===== src/rtl/hash_sched.sv =====
// -----------------------------------------------------------------------------
// hash_sched -- control scheduler for a trit-sampling SHA3-style sponge.
//
// Pulls 16-bit random words into the trit FIFO, packs WORDS_PER_PACK words
// into each 16-bit message shift, and absorbs the result one rate block at a
// time. After each absorb it sequences ROUNDS Keccak-f rounds. num_blk full
// blocks are followed by one short padded final block. done pulses once when
// the digest is valid.
//
// Ports:
//   clk          rising-edge clock
//   ovr_rst_n    asynchronous active-low reset
//   start        begin a hash (sampled in IDLE only)
//   num_blk[3:0] full rate blocks before the final block (latched on start)
//   abort        (HASH_SCHED_ABORT_EN only) return to IDLE from any state
//   bits_valid   random word available
//   bits_ready   controller accepts a word this cycle
//   fifo1_en     shift trit FIFO, one pulse per accepted word
//   p3_rst       clear trit-to-byte packers
//   fifo2_en     shift 16 packed bits into the message register
//   hash_init    clear sponge state
//   hash_absorb  XOR padded block into state
//   hash_round   perform one permutation round
//   rc_idx[4:0]  round-constant index (0 outside PERM)
//   hash_fin     final-block padding select
//   busy         not IDLE
//   done         one-cycle pulse, digest valid
//
// Optional feature macro: HASH_SCHED_ABORT_EN adds the abort input.
//
// Handshake: a word transfers on every cycle where bits_valid && bits_ready
// are both high; bits_ready is high only in FILL and does not depend on
// bits_valid. bits_valid while bits_ready is low is ignored.
// -----------------------------------------------------------------------------
module hash_sched #(
    parameter int WORDS_PER_PACK  = 5,
    parameter int PACKS_PER_BLOCK = 68,
    parameter int FINAL_PACKS     = 4,
    parameter int ROUNDS          = 24
) (
    input  logic       clk,
    input  logic       ovr_rst_n,
    input  logic       start,
    input  logic [3:0] num_blk,
`ifdef HASH_SCHED_ABORT_EN
    input  logic       abort,
`endif
    input  logic       bits_valid,
    output logic       bits_ready,
    output logic       fifo1_en,
    output logic       p3_rst,
    output logic       fifo2_en,
    output logic       hash_init,
    output logic       hash_absorb,
    output logic       hash_round,
    output logic [4:0] rc_idx,
    output logic       hash_fin,
    output logic       busy,
    output logic       done
);

    localparam int WC_W = $clog2(WORDS_PER_PACK + 1);
    localparam int PC_W = $clog2(PACKS_PER_BLOCK + 1);

    localparam logic [WC_W-1:0] WORD_LAST      = WC_W'(WORDS_PER_PACK - 1);
    localparam logic [PC_W-1:0] PACK_LAST_FULL = PC_W'(PACKS_PER_BLOCK - 1);
    localparam logic [PC_W-1:0] PACK_LAST_FIN  = PC_W'(FINAL_PACKS - 1);
    localparam logic [4:0]      RND_LAST       = 5'(ROUNDS - 1);

    typedef enum logic [2:0] {
        S_IDLE,
        S_INIT,
        S_FILL,
        S_PACK,
        S_ABSORB,
        S_PERM,
        S_DONE
    } state_t;

    state_t            state;
    state_t            state_nxt;
    logic [WC_W-1:0]   word_cnt;
    logic [PC_W-1:0]   pack_cnt;
    logic [3:0]        blk_cnt;
    logic [4:0]        rnd_cnt;
    logic              final_q;   // current block is the padded final block

    logic              abort_hit;
    logic              accept;
    logic              word_last;
    logic              pack_last;
    logic              rnd_last;

`ifdef HASH_SCHED_ABORT_EN
    assign abort_hit = abort && (state != S_IDLE);
`else
    assign abort_hit = 1'b0;
`endif

    assign accept    = (state == S_FILL) && bits_valid;
    assign word_last = (word_cnt == WORD_LAST);
    assign pack_last = (pack_cnt == (final_q ? PACK_LAST_FIN : PACK_LAST_FULL));
    assign rnd_last  = (rnd_cnt == RND_LAST);

    // Next state and Moore-style strobes.
    always_comb begin
        state_nxt   = state;
        bits_ready  = 1'b0;
        fifo1_en    = 1'b0;
        p3_rst      = 1'b0;
        fifo2_en    = 1'b0;
        hash_init   = 1'b0;
        hash_absorb = 1'b0;
        hash_round  = 1'b0;
        done        = 1'b0;

        case (state)
            S_IDLE: begin
                if (start) state_nxt = S_INIT;
            end
            S_INIT: begin
                hash_init = 1'b1;
                p3_rst    = 1'b1;
                state_nxt = S_FILL;
            end
            S_FILL: begin
                bits_ready = 1'b1;
                fifo1_en   = bits_valid;
                if (bits_valid && word_last) state_nxt = S_PACK;
            end
            S_PACK: begin
                fifo2_en  = 1'b1;
                p3_rst    = 1'b1;
                state_nxt = pack_last ? S_ABSORB : S_FILL;
            end
            S_ABSORB: begin
                hash_absorb = 1'b1;
                state_nxt   = S_PERM;
            end
            S_PERM: begin
                hash_round = 1'b1;
                if (rnd_last) state_nxt = final_q ? S_DONE : S_FILL;
            end
            S_DONE: begin
                done      = 1'b1;
                state_nxt = S_IDLE;
            end
            default: state_nxt = S_IDLE;
        endcase

        // Abort wins over everything: wipe the sponge/packers on the way out
        // and never let a done escape.
        if (abort_hit) begin
            state_nxt   = S_IDLE;
            bits_ready  = 1'b0;
            fifo1_en    = 1'b0;
            fifo2_en    = 1'b0;
            hash_absorb = 1'b0;
            hash_round  = 1'b0;
            done        = 1'b0;
            hash_init   = 1'b1;
            p3_rst      = 1'b1;
        end
    end

    assign busy     = (state != S_IDLE);
    assign hash_fin = final_q;
    assign rc_idx   = (state == S_PERM) ? rnd_cnt : 5'd0;

    always_ff @(posedge clk or negedge ovr_rst_n) begin
        if (!ovr_rst_n) begin
            state    <= S_IDLE;
            word_cnt <= '0;
            pack_cnt <= '0;
            blk_cnt  <= '0;
            rnd_cnt  <= '0;
            final_q  <= 1'b0;
        end else begin
            state <= state_nxt;
            if (abort_hit) begin
                word_cnt <= '0;
                pack_cnt <= '0;
                blk_cnt  <= '0;
                rnd_cnt  <= '0;
                final_q  <= 1'b0;
            end else begin
                case (state)
                    S_IDLE: begin
                        if (start) begin
                            blk_cnt  <= num_blk;
                            final_q  <= (num_blk == 4'd0);
                            word_cnt <= '0;
                            pack_cnt <= '0;
                            rnd_cnt  <= '0;
                        end
                    end
                    S_FILL: begin
                        // Stalled cycles leave word_cnt untouched.
                        if (accept) word_cnt <= word_last ? '0 : word_cnt + 1'b1;
                    end
                    S_PACK: begin
                        pack_cnt <= pack_last ? '0 : pack_cnt + 1'b1;
                    end
                    S_ABSORB: begin
                        pack_cnt <= '0;
                        rnd_cnt  <= '0;
                    end
                    S_PERM: begin
                        if (rnd_last) begin
                            rnd_cnt <= '0;
                            if (!final_q) begin
                                blk_cnt <= blk_cnt - 1'b1;
                                // Last full block just finished: next fill is the padded one.
                                final_q <= (blk_cnt == 4'd1);
                            end
                        end else begin
                            rnd_cnt <= rnd_cnt + 1'b1;
                        end
                    end
                    S_DONE: begin
                        final_q <= 1'b0;
                    end
                    default: ;
                endcase
            end
        end
    end

endmodule

===== config.mk =====
export PLATFORM = asap7
export DESIGN_NAME = hash_sched
export DESIGN_NICKNAME = d
export VERILOG_FILES = /design/src/rtl/hash_sched.sv
export SDC_FILE = /design/constraint.sdc
export NUM_CORES = 1
export LEC_CHECK = 0
export ABC_AREA = 1
export BUFFER_PORTS_ARGS = -buffer_cell BUFx4_ASAP7_75t_R
export CAP_MARGIN = 20
export CORE_AREA = 1 1 11.4 11.6
export CORNER = BC
export CTS_CLUSTER_DIAMETER = 8
export DETAILED_ROUTE_END_ITERATION = 16
export DIE_AREA = 0 0 12.4 12.6
export PLACE_DENSITY = 0.45
export SLEW_MARGIN = 20
export SYNTH_ARGS = -nofsm -noshare
export SYNTH_HDL_FRONTEND = slang
export SYNTH_SLANG_ARGS = --single-unit

===== constraint.sdc =====
# times in ps, capacitances in fF
create_clock -name clk -period 540 [get_ports clk]
set_input_delay 27 -clock clk [delete_from_list [all_inputs] [get_ports clk]]
set_output_delay 27 -clock clk [all_outputs]
set_load 3 [all_outputs]

# Word level (Yosys, flattened, before mapping)
# Cells that the tools add are included.
# op_classes
addsub,4
muxes,34
n_eq_ne,15
n_reduce_logical,17
# ops
op,count
3-bit 2-to-1 mux,8
7-bit 2-to-1 mux,3
7-bit case mux with 3 select lines,1
3-bit case mux with 6 select lines,1
5-bit 2-to-1 mux,3
5-bit case mux with 3 select lines,1
3-bit equality test (second input constant),4
4-bit 2-to-1 mux,3
3-bit nonzero test,4
1-bit 2-to-1 mux,11
3-bit AND reduction,3
2-bit inequality test (second input constant),4
4-bit case mux with 2 select lines,1
7-bit by 1-bit adder with 7-bit output (second input constant),1
7-bit equality test,1
3-bit by 2-bit equality test with 1-bit output (second input constant),2
3-bit case mux with 2 select lines,1
5-bit by 1-bit adder with 5-bit output (second input constant),1
5-bit equality test (second input constant),1
4-bit by 1-bit equality test with 1-bit output (second input constant),1
4-bit zero test,1
2-bit AND reduction,2
4-bit AND reduction,1
2-bit nonzero test,2
other kinds (8),9
# totals
ff_bits,23
in_bits,8

# Depth between registers and ports, before layout
# Gate-level depths: netlist of run 1.
# logic_depth
depth_word,4
depth_mapped,9

# Least setup slack after synthesis of run 1
# OpenSTA, ideal clock, no wires.
# synth_path
path_type,reg2reg
startpoint,register state[1]
endpoint,register word_cnt[0]
synth_period_minus_slack_ps,198.3
path_slack_ps,341.7
stages_incl_launch_ff,8
t_arrival_ps,183.1
path_cell_list,DFFASRHQNx1 > INVx3 > NAND2x1 > NOR2x1 > AND2x4 > NOR2x1 > NOR2x1 > AOI21x1
# synth_via
elab_chain_len,4
# synth_lines
item,line_no,rtl
start: declaration,80,state_t state;
start signal: assignment,179,state <= state_nxt;
3-bit by 2-bit equality test with 1-bit output,"100, 187",
1-bit logical AND,100,assign accept = (state == S_FILL) && bits_valid;
2-bit inequality test (no source line),--,
3-bit AND reduction (no source line),--,
end signal: assignment,199,if (accept) word_cnt <= word_last ? '0 : word_cnt + 1'b1;
end: declaration,82,logic [WC_W-1:0] word_cnt;
# Several ways; a longest one is shown, not always the timed one.
# A chain may end at the register's enable or synchronous reset.

# Worst setup path after layout of run 1
# layout_path
startpoint,register state[1]
endpoint,output port rc_idx[2]
# layout_via
elab_chain_len,2
# layout_lines
item,line_no,rtl
3-bit equality test,168,assign rc_idx = (state == S_PERM) ? rnd_cnt : 5'd0;
5-bit 2-to-1 mux,168,
end: declaration,56,"output logic [4:0] rc_idx,"
# Every way passes these cells.

==> results of run 1 <==
-- registers in the layout, summed over array words and instances (netlist names) --
name,flops
pack_cnt,7
word_cnt,3
rnd_cnt,5
state,3
blk_cnt,4
hash_fin,1
-- final cells by class --
type,instances,area (sq um)
fillers,537,75.0
flip-flops and latches,23,8.72
inverters,25,1.21
repair buffers,23,2.32
well taps,76,2.22
tie cells,23,1.01
clock buffers,4,0.292
multi-input cells,143,15.6
-- metal layers --
layer / wire [um] / part of all wire (%)
M5: 19 / 4.0
M6: 0 / 0
M2: 199 / 42
M3: 236 / 50
M4: 17 / 3.6
M7: 0 / 0
-- through the flow --
| stage | instances | hold slack (ps) |
|---|---|---|
| 2_1_floorplan | 219 | 10.1 |
| 3_3_place_gp | 312 | 35.7 |
| 3_5_place_dp | 312 | 35.6 |
| 4_1_cts | 317 | 3.64 |
| 5_1_grt | 317 | 3.09 |
| 6_report | 317 | 3.61 |
-- Yosys cell counts --
cell type    count
AND2x2           7
NAND3x1          6
BUFx6f           1
TIEHIx1          1
INVx4            1
NOR3x1           1
INVx2            3
XOR2x2          10
INVx3            1
BUFx3            2
AO32x1           1
NOR2x2           3
NAND2x2          3
NOR2x1          34
AO22x1           1
AOI21x1          6
DFFASRHQNx1     23
AND2x4           1
XNOR2x2          5
AO21x1           6
NAND2x1         36
INVx1           20
OAI22x1          6
OAI21x1         17
BUFx2            2
-- critical path, stage by stage, from the launching register on --
cell	delay (ps)
DFFASRHQNx1	67
INVx3	18
NOR2x1	14
NAND2x1	55
NOR2x1	17
BUFx4	25
-- logic make-up after synthesis --
group	share of synthesized area, %
AND/OR/NAND/NOR	34.1
XOR/XNOR	9.23
buffers and inverters	6.44
other	0.168
AO/OA/AOI/OAI	16.6
flip-flops	33.5
-- power by group through the flow --
stage                     logic (W)  registers (W)  clock network, W
after floorplan            0.000199       0.000111                 0
after global placement     0.000222       0.000120                 0
after detailed placement   0.000222       0.000120                 0
after CTS                  0.000223       0.000118         0.0000320
after global routing       0.000232       0.000120         0.0000333
final                      0.000220       0.000118         0.0000304
-- worst paths after layout --
kind	from	to	slack, ps	cells after the start
max	state[1]$_DFFE_PN0P_	rc_idx[2]	278	5
min	ovr_rst_n	pack_cnt[4]$_DFFE_PN0P_	4	2
max reg2reg	state[2]$_DFFE_PN0P_	blk_cnt[0]$_DFFE_PN0P_	299	6
min reg2reg	pack_cnt[1]$_DFFE_PN0P_	pack_cnt[1]$_DFFE_PN0P_	42	1
max in group asynchronous	ovr_rst_n	rnd_cnt[0]$_DFFE_PN0P_	521	2
min in group clk	bits_valid	state[1]$_DFFE_PN0P_	15	3
==> out/metrics.cfg, run 1 <==
[yosys]
yosysTopAreaCell=DFFASRHQNx1
syn_area_per_cell_sq_um=0.132
synth_area_leaders=DFFASRHQNx1 (33%), NAND2x1 (12%), NOR2x1 (11%)
ys_types=25
synth-seq-area-share_pct=33.5
ys_seq_elements=23
ys.warnings.count=1
synth_top_area_share_pct=33.5
syn_inst=197
mappedNetlistArea_sq_um=26.1

[sta]
setup_ws_ps=278
slew_viol_final=0
setup_viol=0
fin_crit_sh_pct=48.5
fmax_ghz=3.82
final.setup.tns_ps=0
min_period_ps=262
relSlewSlack_pct=65.1
hold_violations=0
finalClockSkew_ps=3.47
worstMarginPinSlew_ps=112
rsz0062_at_grt=no

[power]
leakage_nw=16.2
p_comb_share_pct=59.7
fin_total_pwr_w=0.000368
ir_drop_uv=2300
switchingPower_w=0.000179
seqPwrFrac_pct=32.0
p_int_w=0.000189
power_density_nw_per_um2=11700
p_clk_share_pct=8.3
sw_frac_of_total_pct=48.7

[clocking]
root_buffer=BUFx2
post-cts-setup-buffers=0
ctsHoldBuffers=1
cts_tree=built
cts-resized-gates=0
clockBufferDepth=2
path_clk_slew_ps=31
clock-sinks=23
insertion_delay_ps=37
htreeDepth=1
cts_buffers=3

[detailed_routing]
wl_per_cell_um=1.49
drtIter0Drc=28
vias=1602
via_per_inst=5.05
final_antenna_net_count=0
routed_wl_um=472
drc=0
drtPass1Iterations=3

[floorplanning]
core-area_sq_um=106
io_pins=23
start_util_pct=24.5
fp.dieW_um=12.4
dieHeight_um=12.6
die_area_sq_um=156
rows=38

[place]
place_hpwl_um=383
postPlaceCellArea_sq_um=31.0
post-place-ws_ps=300
portBuffers=22
gp_congestion=0.504

[status]
status=complete, no violations

[cells_and_area]
design_area_sq_um=31.4
num_antenna_cells=0
post-route-util_pct=29.5
final_cell_mix=NAND2x1 (36), NOR2x1 (34), DFFASRHQNx1 (23), TIEHIx1 (23), BUFx4 (22)
nets=250
syn2layout_area_growth_pct=20.4
layout_commonest_cell=NAND2x1
drive_above_1_share_pct=25.3

[global_routing]
globalRouteOverflowTotal=0
m2_usage_pct=8.99
grt_pass1_vias=1648
grt_usage_pct=3.95
m3_usage_pct=7.98
grt_max_degree=24
grt.busiest_layer=M2
grt_pass1_wl_um=790
gr-usage-m4_pct=0.622

[worst_setup_path]
crit_type=reg2out
end_kind=output port
cp-start-kind=flop
path_max_fanout=14
required_ps=513
cp.arrival_ps=235

[job]
cap_violations=0

[hold_path]
holdCritPathClass=in2async

Power figures use the tool's default switching activity.
==> run 2: changes to the inputs <==
--- a/config.mk
+++ b/config.mk
@@ -5,14 +5,14 @@
 export SDC_FILE = /design/constraint.sdc
 export NUM_CORES = 1
 export LEC_CHECK = 0
-export ABC_AREA = 1
+export ABC_AREA = 0
 export BUFFER_PORTS_ARGS = -buffer_cell BUFx4_ASAP7_75t_R
 export CAP_MARGIN = 20
-export CORE_AREA = 1 1 11.4 11.6
+export CORE_AREA = 1 1 10.7 10.9
 export CORNER = BC
 export CTS_CLUSTER_DIAMETER = 8
 export DETAILED_ROUTE_END_ITERATION = 16
-export DIE_AREA = 0 0 12.4 12.6
+export DIE_AREA = 0 0 11.7 11.9
 export PLACE_DENSITY = 0.45
 export SLEW_MARGIN = 20
 export SYNTH_ARGS = -nofsm -noshare
==> constraint.sdc (replaced) <==
# times in ps, capacitances in fF
create_clock -name clk -period 270 [get_ports clk]
set_input_delay 13.5 -clock clk [delete_from_list [all_inputs] [get_ports clk]]
set_output_delay 13.5 -clock clk [all_outputs]
set_load 3 [all_outputs]
==> run 2 against run 1 <==
Compared with the run above:
- synthesized cell count fell by 9.6%
- clock skew barely moved
- cell count fell by 6.9%
- register-to-register slack got worse by 250 ps
- largest power group unchanged
- highest routed layer unchanged
==> out/metrics.cfg, run 2 <==
[yosys]
yosysTopAreaCell=DFFASRHQNx1
yosys-top-cells-count=DFFASRHQNx1 (23), INVx1 (21), AO21x1 (19)
ys_seq_elements=23  ; unchanged
mappedNetlistArea_sq_um=22.8  ; -13%
syn_inst=178  ; -9.6%
ys_types=31  ; +24%
ys.warnings.count=1  ; unchanged
synth-seq-area-share_pct=38.3  ; +4.8 points
synth_flop_cell=DFFASRHQNx1
synth.most_common_cell=DFFASRHQNx1
synth_top_area_share_pct=38.3  ; +4.8 points
synth_area_leaders=DFFASRHQNx1 (38%), AO21x1 (7.3%), AND3x1 (6.5%)
async_flop_share_pct=100  ; unchanged
syn_area_per_cell_sq_um=0.128  ; -3.3%

[detailed_routing]
routed_wl_um=480  ; +1.7%
via_per_inst=5.95  ; +18%
final_antenna_net_count=0  ; unchanged
vias=1756  ; +9.6%
m4_wirelength_um=27  ; +59%
drc=0  ; unchanged
drtPass1Iterations=2  ; -1
drtIter0Drc=74  ; +160%
wl_per_cell_um=1.63  ; +9.3%
wl_m3_um=216  ; -8.5%
m2Wirelength_um=223  ; +12%

[global_routing]
grt_pass1_vias=1596  ; -3.2%
grt_pass1_wl_um=768  ; -2.8%
globalRouteOverflowTotal=0  ; unchanged
grt_usage_pct=4.34  ; +0.39 points
grt_max_degree=24  ; unchanged

[cells_and_area]
largest_reg_flops=7  ; unchanged
fillCellCount=453  ; -16%
final_cell_mix=DFFASRHQNx1 (23), TIEHIx1 (23), BUFx4 (22)
drive_above_1_share_pct=26.5  ; +1.1 points
top_regs=pack_cnt (7), rnd_cnt (5), blk_cnt (4)
multiInputGateArea_sq_um=12.2  ; -22%
post-route-util_pct=29.9  ; +0.39 points
nets=232  ; -7.2%
regMostFlops=pack_cnt
syn2layout_area_growth_pct=23.3
final-seq-area_sq_um=8.72  ; unchanged
num_antenna_cells=0  ; unchanged

[worst_setup_path]
cp.arrival_ps=236  ; about the same
end_kind=output port
regToRegStartpoint=state[0]$_DFFE_PN0P_
r2r_end=blk_cnt[3]$_DFFE_PN0P_
required_ps=257  ; -257 ps
r2r.worst_path.cells=6  ; unchanged
path_max_fanout=14  ; unchanged
crit_type=reg2out
cp-start-kind=flop
reg2reg_slack_ps=52  ; -247 ps

[clocking]
clock-sinks=23  ; unchanged
cts-resized-gates=0  ; unchanged
path_clk_slew_ps=32  ; about the same
cts_buffers=3  ; unchanged
ctsHoldBuffers=3  ; +2
insertion_delay_ps=37  ; about the same
htreeDepth=1  ; unchanged
cts_tree=built
post-cts-setup-buffers=0  ; unchanged
clockBufferDepth=2  ; unchanged
root_buffer=BUFx2

[floorplanning]
dieHeight_um=11.9  ; -5.6%
rows=36  ; -5.3%
core-area_sq_um=94.0  ; -12%
start_util_pct=24.2  ; -0.25 points
fp.dieW_um=11.7  ; -5.6%
die_area_sq_um=139  ; -11%
io_pins=23  ; unchanged

[status]
status=complete, no violations

[hold_path]
holdCritPathClass=in2reg
hold_depth=3
hold_start=num_blk[2]
whs_endpoint=blk_cnt[2]$_DFFE_PN0P_

[sta]
hold_violations=0  ; unchanged
finalClockSkew_ps=3.51  ; +0.0393 ps
worstMarginPinSlew_ps=83.1  ; -28.7 ps
setup_viol=0  ; unchanged
fin_crit_sh_pct=92.2
min_period_ps=249
relSlewSlack_pct=74.0  ; +9.0 points
rsz0062_at_grt=no
final.setup.tns_ps=0  ; unchanged
fmax_ghz=4.02
slew_viol_final=0  ; unchanged

[place]
portBuffers=22  ; unchanged
place_hpwl_um=361  ; -5.8%
gp_congestion=0.515  ; +2.1%

[power]
ir_drop_uv=4480  ; +95%
power_density_nw_per_um2=23500  ; +100%
leakage_nw=13.8  ; -15%

[job]
cap_violations=0  ; unchanged

## run 2: area by class of cell
type,count,share of cell area (%)
tie cells,23,3.58
multi-input cells,122,43.5
flip-flops and latches,23,31.0
repair buffers,28,9.71
inverters,23,3.69
well taps,72,7.48
clock buffers,4,1.04
## run 2: worst max-delay path by stage
| stage | from | depth (start not counted) | to | slack [ps] |
|---|---|---|---|---|
| 2_1_floorplan | state[1]$_DFFE_PN0P_ | 6 | hash_fin$_DFFE_PN0P_ | 81 |
| 3_3_place_gp | state[1]$_DFFE_PN0P_ | 5 | state[2]$_DFFE_PN0P_ | 57 |
| 3_5_place_dp | state[0]$_DFFE_PN0P_ | 6 | blk_cnt[3]$_DFFE_PN0P_ | 56 |
| 4_1_cts | state[1]$_DFFE_PN0P_ | 4 | fifo2_en | 19 |
| 5_1_grt | state[1]$_DFFE_PN0P_ | 4 | fifo2_en | 8 |
| 6_report | state[1]$_DFFE_PN0P_ | 4 | fifo2_en | 21 |
## run 2: power breakdown
part / internal [W] / total (W) / switching, W
Clock: 0.0000200 / 0.0000622 / 0.0000422
Combinational: 0.000181 / 0.000367 / 0.000186
Sequential: 0.000159 / 0.000230 / 0.0000713
Total: 0.000360 / 0.000660 / 0.000300
## run 2: per-layer routing
metal / global-route usage, % / part of all wire, %
M5: 1.37 / 2.7
M6: 0 / 0
M3: 7.88 / 45
M4: 1.30 / 5.6
M2: 10.7 / 46
M7: 0 / 0
## run 2: through the flow
step	area (sq um)	std cells	worst slack (ps)	hold slack, ps	power [W]
floorplan	23.7	200	80.5	-3.40	0.000538
global placement	27.6	288	57.4	23.0	0.000602
detailed placement	27.6	288	56.3	23.3	0.000602
CTS	28.1	295	19.4	2.73	0.000664
global route	28.1	295	7.69	2.02	0.000688
finish	28.1	295	21.0	4.22	0.000660
## run 2: logic make-up after synthesis
group	after synthesis	synth area share (%)
simple gates	68	28.1
compound gates	51	23.4
buf+inv	32	7.94
flops	23	38.3
xor+xnor	3	2.11
other cells	1	0.192
## run 2: worst max-delay path: stages (launching register included)
cell and delay [ps]:
DFFASRHQNx1 80, NOR2x1 27, NAND2x1 36, INVx1 25
BUFx4 28
==> run 3: changes to the inputs <==
--- a/config.mk
+++ b/config.mk
@@ -8,12 +8,12 @@
 export ABC_AREA = 0
 export BUFFER_PORTS_ARGS = -buffer_cell BUFx4_ASAP7_75t_R
 export CAP_MARGIN = 20
-export CORE_AREA = 1 1 10.7 10.9
+export CORE_AREA = 1 1 8.9 13
 export CORNER = BC
 export CTS_CLUSTER_DIAMETER = 8
 export DETAILED_ROUTE_END_ITERATION = 16
-export DIE_AREA = 0 0 11.7 11.9
-export PLACE_DENSITY = 0.45
+export DIE_AREA = 0 0 9.9 14
+export PLACE_DENSITY = 0.47
 export SLEW_MARGIN = 20
 export SYNTH_ARGS = -nofsm -noshare
 export SYNTH_HDL_FRONTEND = slang
==> constraint.sdc (replaced) <==
# times in ps, capacitances in fF
create_clock -name clk -period 205 [get_ports clk]
set_input_delay 10.25 -clock clk [delete_from_list [all_inputs] [get_ports clk]]
set_output_delay 10.25 -clock clk [all_outputs]
set_load 3 [all_outputs]
==> run 3 against run 2 <==
Compared with the run above:
- critical path depth is 2 higher
- first-iteration DRC count is 6.8% higher
- clock power is 56% higher
- final area is 8.7% higher
- utilization is 2.9 points higher
- largest cell class unchanged
- largest power group unchanged
==> out/metrics.cfg, run 3 (synthesized netlist as in run 2, its figures left out) <==
[job]
cap_violations=0  ; unchanged

[detailed_routing]
vias=1876  ; +6.8%
routed_wl_um=523  ; +9.0%
m4_wirelength_um=16  ; -41%
drtPass1Iterations=2  ; unchanged
drc=0  ; unchanged
via_per_inst=5.68  ; -4.5%
final_antenna_net_count=0  ; unchanged
drtIter0Drc=79  ; +6.8%
wl_m3_um=302  ; +40%
wl_per_cell_um=1.58  ; -2.6%
m2Wirelength_um=187  ; -16%

[sta]
worstMarginPinSlew_ps=81.4  ; -1.73 ps
setup_viol=0  ; unchanged
hold_violations=0  ; unchanged
slew_viol_final=0  ; unchanged
final.setup.tns_ps=0  ; unchanged
finalClockSkew_ps=2.58  ; -0.926 ps
fmax_ghz=5.04
rsz0062_at_grt=yes
min_period_ps=198
fin_crit_sh_pct=96.7
relSlewSlack_pct=74.6  ; +0.54 points

[worst_setup_path]
cp_cell_sequence=BUFx3 > BUFx3 > INVx1 > OR3x1 > INVx2 > BUFx4
cp_slowest_cell=DFFASRHQNx1
path_max_fanout=7  ; -7
end_kind=output port
required_ps=195  ; -62 ps
critPathBufInv=5  ; +3
worst_path_largest_cell_delay_ps=45  ; -35 ps
crit_family=buffers and inverters
cpMostUsedCell=BUFx3
crit_type=reg2out
cp-start-kind=flop
cp.arrival_ps=188  ; -47 ps

[global_routing]
grt_pass1_vias=1834  ; +15%
grt_max_degree=24  ; unchanged
grt_pass1_wl_um=860  ; +12%
globalRouteOverflowTotal=0  ; unchanged
grt_usage_pct=4.88  ; +0.55 points

[power]
p_clk_share_pct=10.0  ; +0.6 points
ir_drop_uv=4850  ; +8.3%
power_density_nw_per_um2=31600  ; +35%
p_comb_share_pct=62.6  ; +6.9 points
seqPwrFrac_pct=27.4  ; -7.5 points
p_int_w=0.000544  ; +51%
leakage_nw=16.2  ; +17%
switchingPower_w=0.000422  ; +41%
fin_total_pwr_w=0.000966  ; +46%
sw_frac_of_total_pct=43.7  ; -1.8 points

[floorplanning]
start_util_pct=24.5  ; +0.24 points
io_pins=23  ; unchanged
die_area_sq_um=139  ; -0.45%
fp.dieW_um=9.90  ; -15%
dieHeight_um=14  ; +18%
core-area_sq_um=93.0  ; -0.99%
rows=44  ; +22%

[cells_and_area]
layout_commonest_cell=BUFx4
regMostFlops=pack_cnt
post-route-util_pct=32.8  ; +2.9 points
syn2layout_area_growth_pct=34.1
final_cell_mix=BUFx4 (25), DFFASRHQNx1 (23), TIEHIx1 (23)
largest_reg_flops=7  ; unchanged
num_antenna_cells=0  ; unchanged
stdcell_count=330  ; +12%
nets=251  ; +8.2%
drive_above_1_share_pct=34.3  ; +7.8 points
top_regs=pack_cnt (7), rnd_cnt (5), blk_cnt (4)
design_area_sq_um=30.5  ; +8.7%

[place]
place_hpwl_um=411  ; +14%
gp_congestion=0.518  ; +0.66%
postPlaceCellArea_sq_um=29.2  ; +6.0%
placed_cells=317  ; +10%
portBuffers=22  ; unchanged

[clocking]
insertion_delay_ps=41  ; +4 ps
root_buffer=BUFx4
path_clk_slew_ps=20  ; -12 ps
clockBufferDepth=2  ; unchanged
htreeDepth=1  ; unchanged
cts_buffers=3  ; unchanged
cts_tree=built
clock-sinks=23  ; unchanged

[status]
status=complete, no violations

[hold_path]
holdCritPathClass=in2reg

## run 3: cell count changes in the layout (fill, tap and decap cells not counted), moves of 2 or more
cell,previous run,this run
INVx2,2,4
BUFx4,22,25
NAND2x2,1,3
BUFx3,3,19
INVx1,21,19
NAND2x1,10,8
## run 3: metal layers
layer | share of wire [%] | track usage [%] | vias to the layer above
M6 | 0 | 0 | 0
M2 | 36 | 9.40 | 1073
M4 | 3.1 | 0.790 | 20
M1 | - | - | 723
M7 | 0 | 0 | -
M5 | 3.1 | 1.68 | 0
M3 | 58 | 11.5 | 60
## run 3: final cells by class
| type | count | area (sq um) |
|---|---|---|
| Multi-Input combinational cell | 122 | 12.4 |
| Sequential cell | 23 | 8.72 |
| Inverter | 23 | 1.06 |
| Clock buffer | 4 | 0.379 |
| Tie cell | 23 | 1.01 |
| Fill cell | 495 | 62.5 |
| Tap cell | 88 | 2.57 |
| Timing Repair Buffer | 47 | 4.42 |
## run 3: worst reg2reg max path, stage delays in order, from the launching register on
cell and delay (ps):
DFFASRHQNx1 45, BUFx3 18, BUFx3 15, AND3x1 28, INVx2 10, OA21x2 14, OR4x1 31, AOI21x1 11
AO21x1 12
## run 3: power by group through the flow
| stage | combinational (W) | sequential [W] | clock, W |
|---|---|---|---|
| 2_1_floorplan | 0.000440 | 0.000268 | 0 |
| 3_3_place_gp | 0.000571 | 0.000278 | 0 |
| 3_5_place_dp | 0.000569 | 0.000278 | 0 |
| 4_1_cts | 0.000601 | 0.000265 | 0.0000988 |
| 5_1_grt | 0.000634 | 0.000268 | 0.000105 |
| 6_report | 0.000605 | 0.000264 | 0.0000969 |
## run 3: worst paths after layout
check / startpoint / endpoint / slack, ps / cells after the start
setup / recovery: state[2]$_DFFE_PN0P_ / bits_ready / 7 / 6
hold / removal: num_blk[3] / blk_cnt[3]$_DFFE_PN0P_ / 0.7 / 4
setup reg to reg: state[2]$_DFFE_PN0P_ / hash_fin$_DFFE_PN0P_ / 8 / 8
hold reg to reg: blk_cnt[3]$_DFFE_PN0P_ / blk_cnt[3]$_DFFE_PN0P_ / 43 / 1
max in group asynchronous: ovr_rst_n / rnd_cnt[4]$_DFFE_PN0P_ / 181 / 3
min in group asynchronous: ovr_rst_n / pack_cnt[1]$_DFFE_PN0P_ / 5 / 3
## run 3: stage by stage
stage	hold WS, ps	setup WS [ps]
global placement	18.9	16.8
global route	0.244	-0.808
CTS	0.283	4.59
finish	0.661	6.67
floorplan	-6.65	15.5
detailed placement	19.4	15.1
## run 3: repair_timing
action	4_1_cts	5_1_grt
setup endpoints to repair	3	5
gates resized for setup	1	4
setup buffers	4	0
hold buffers	5	0
hold endpoints to repair	26	0
pin swaps	0	2
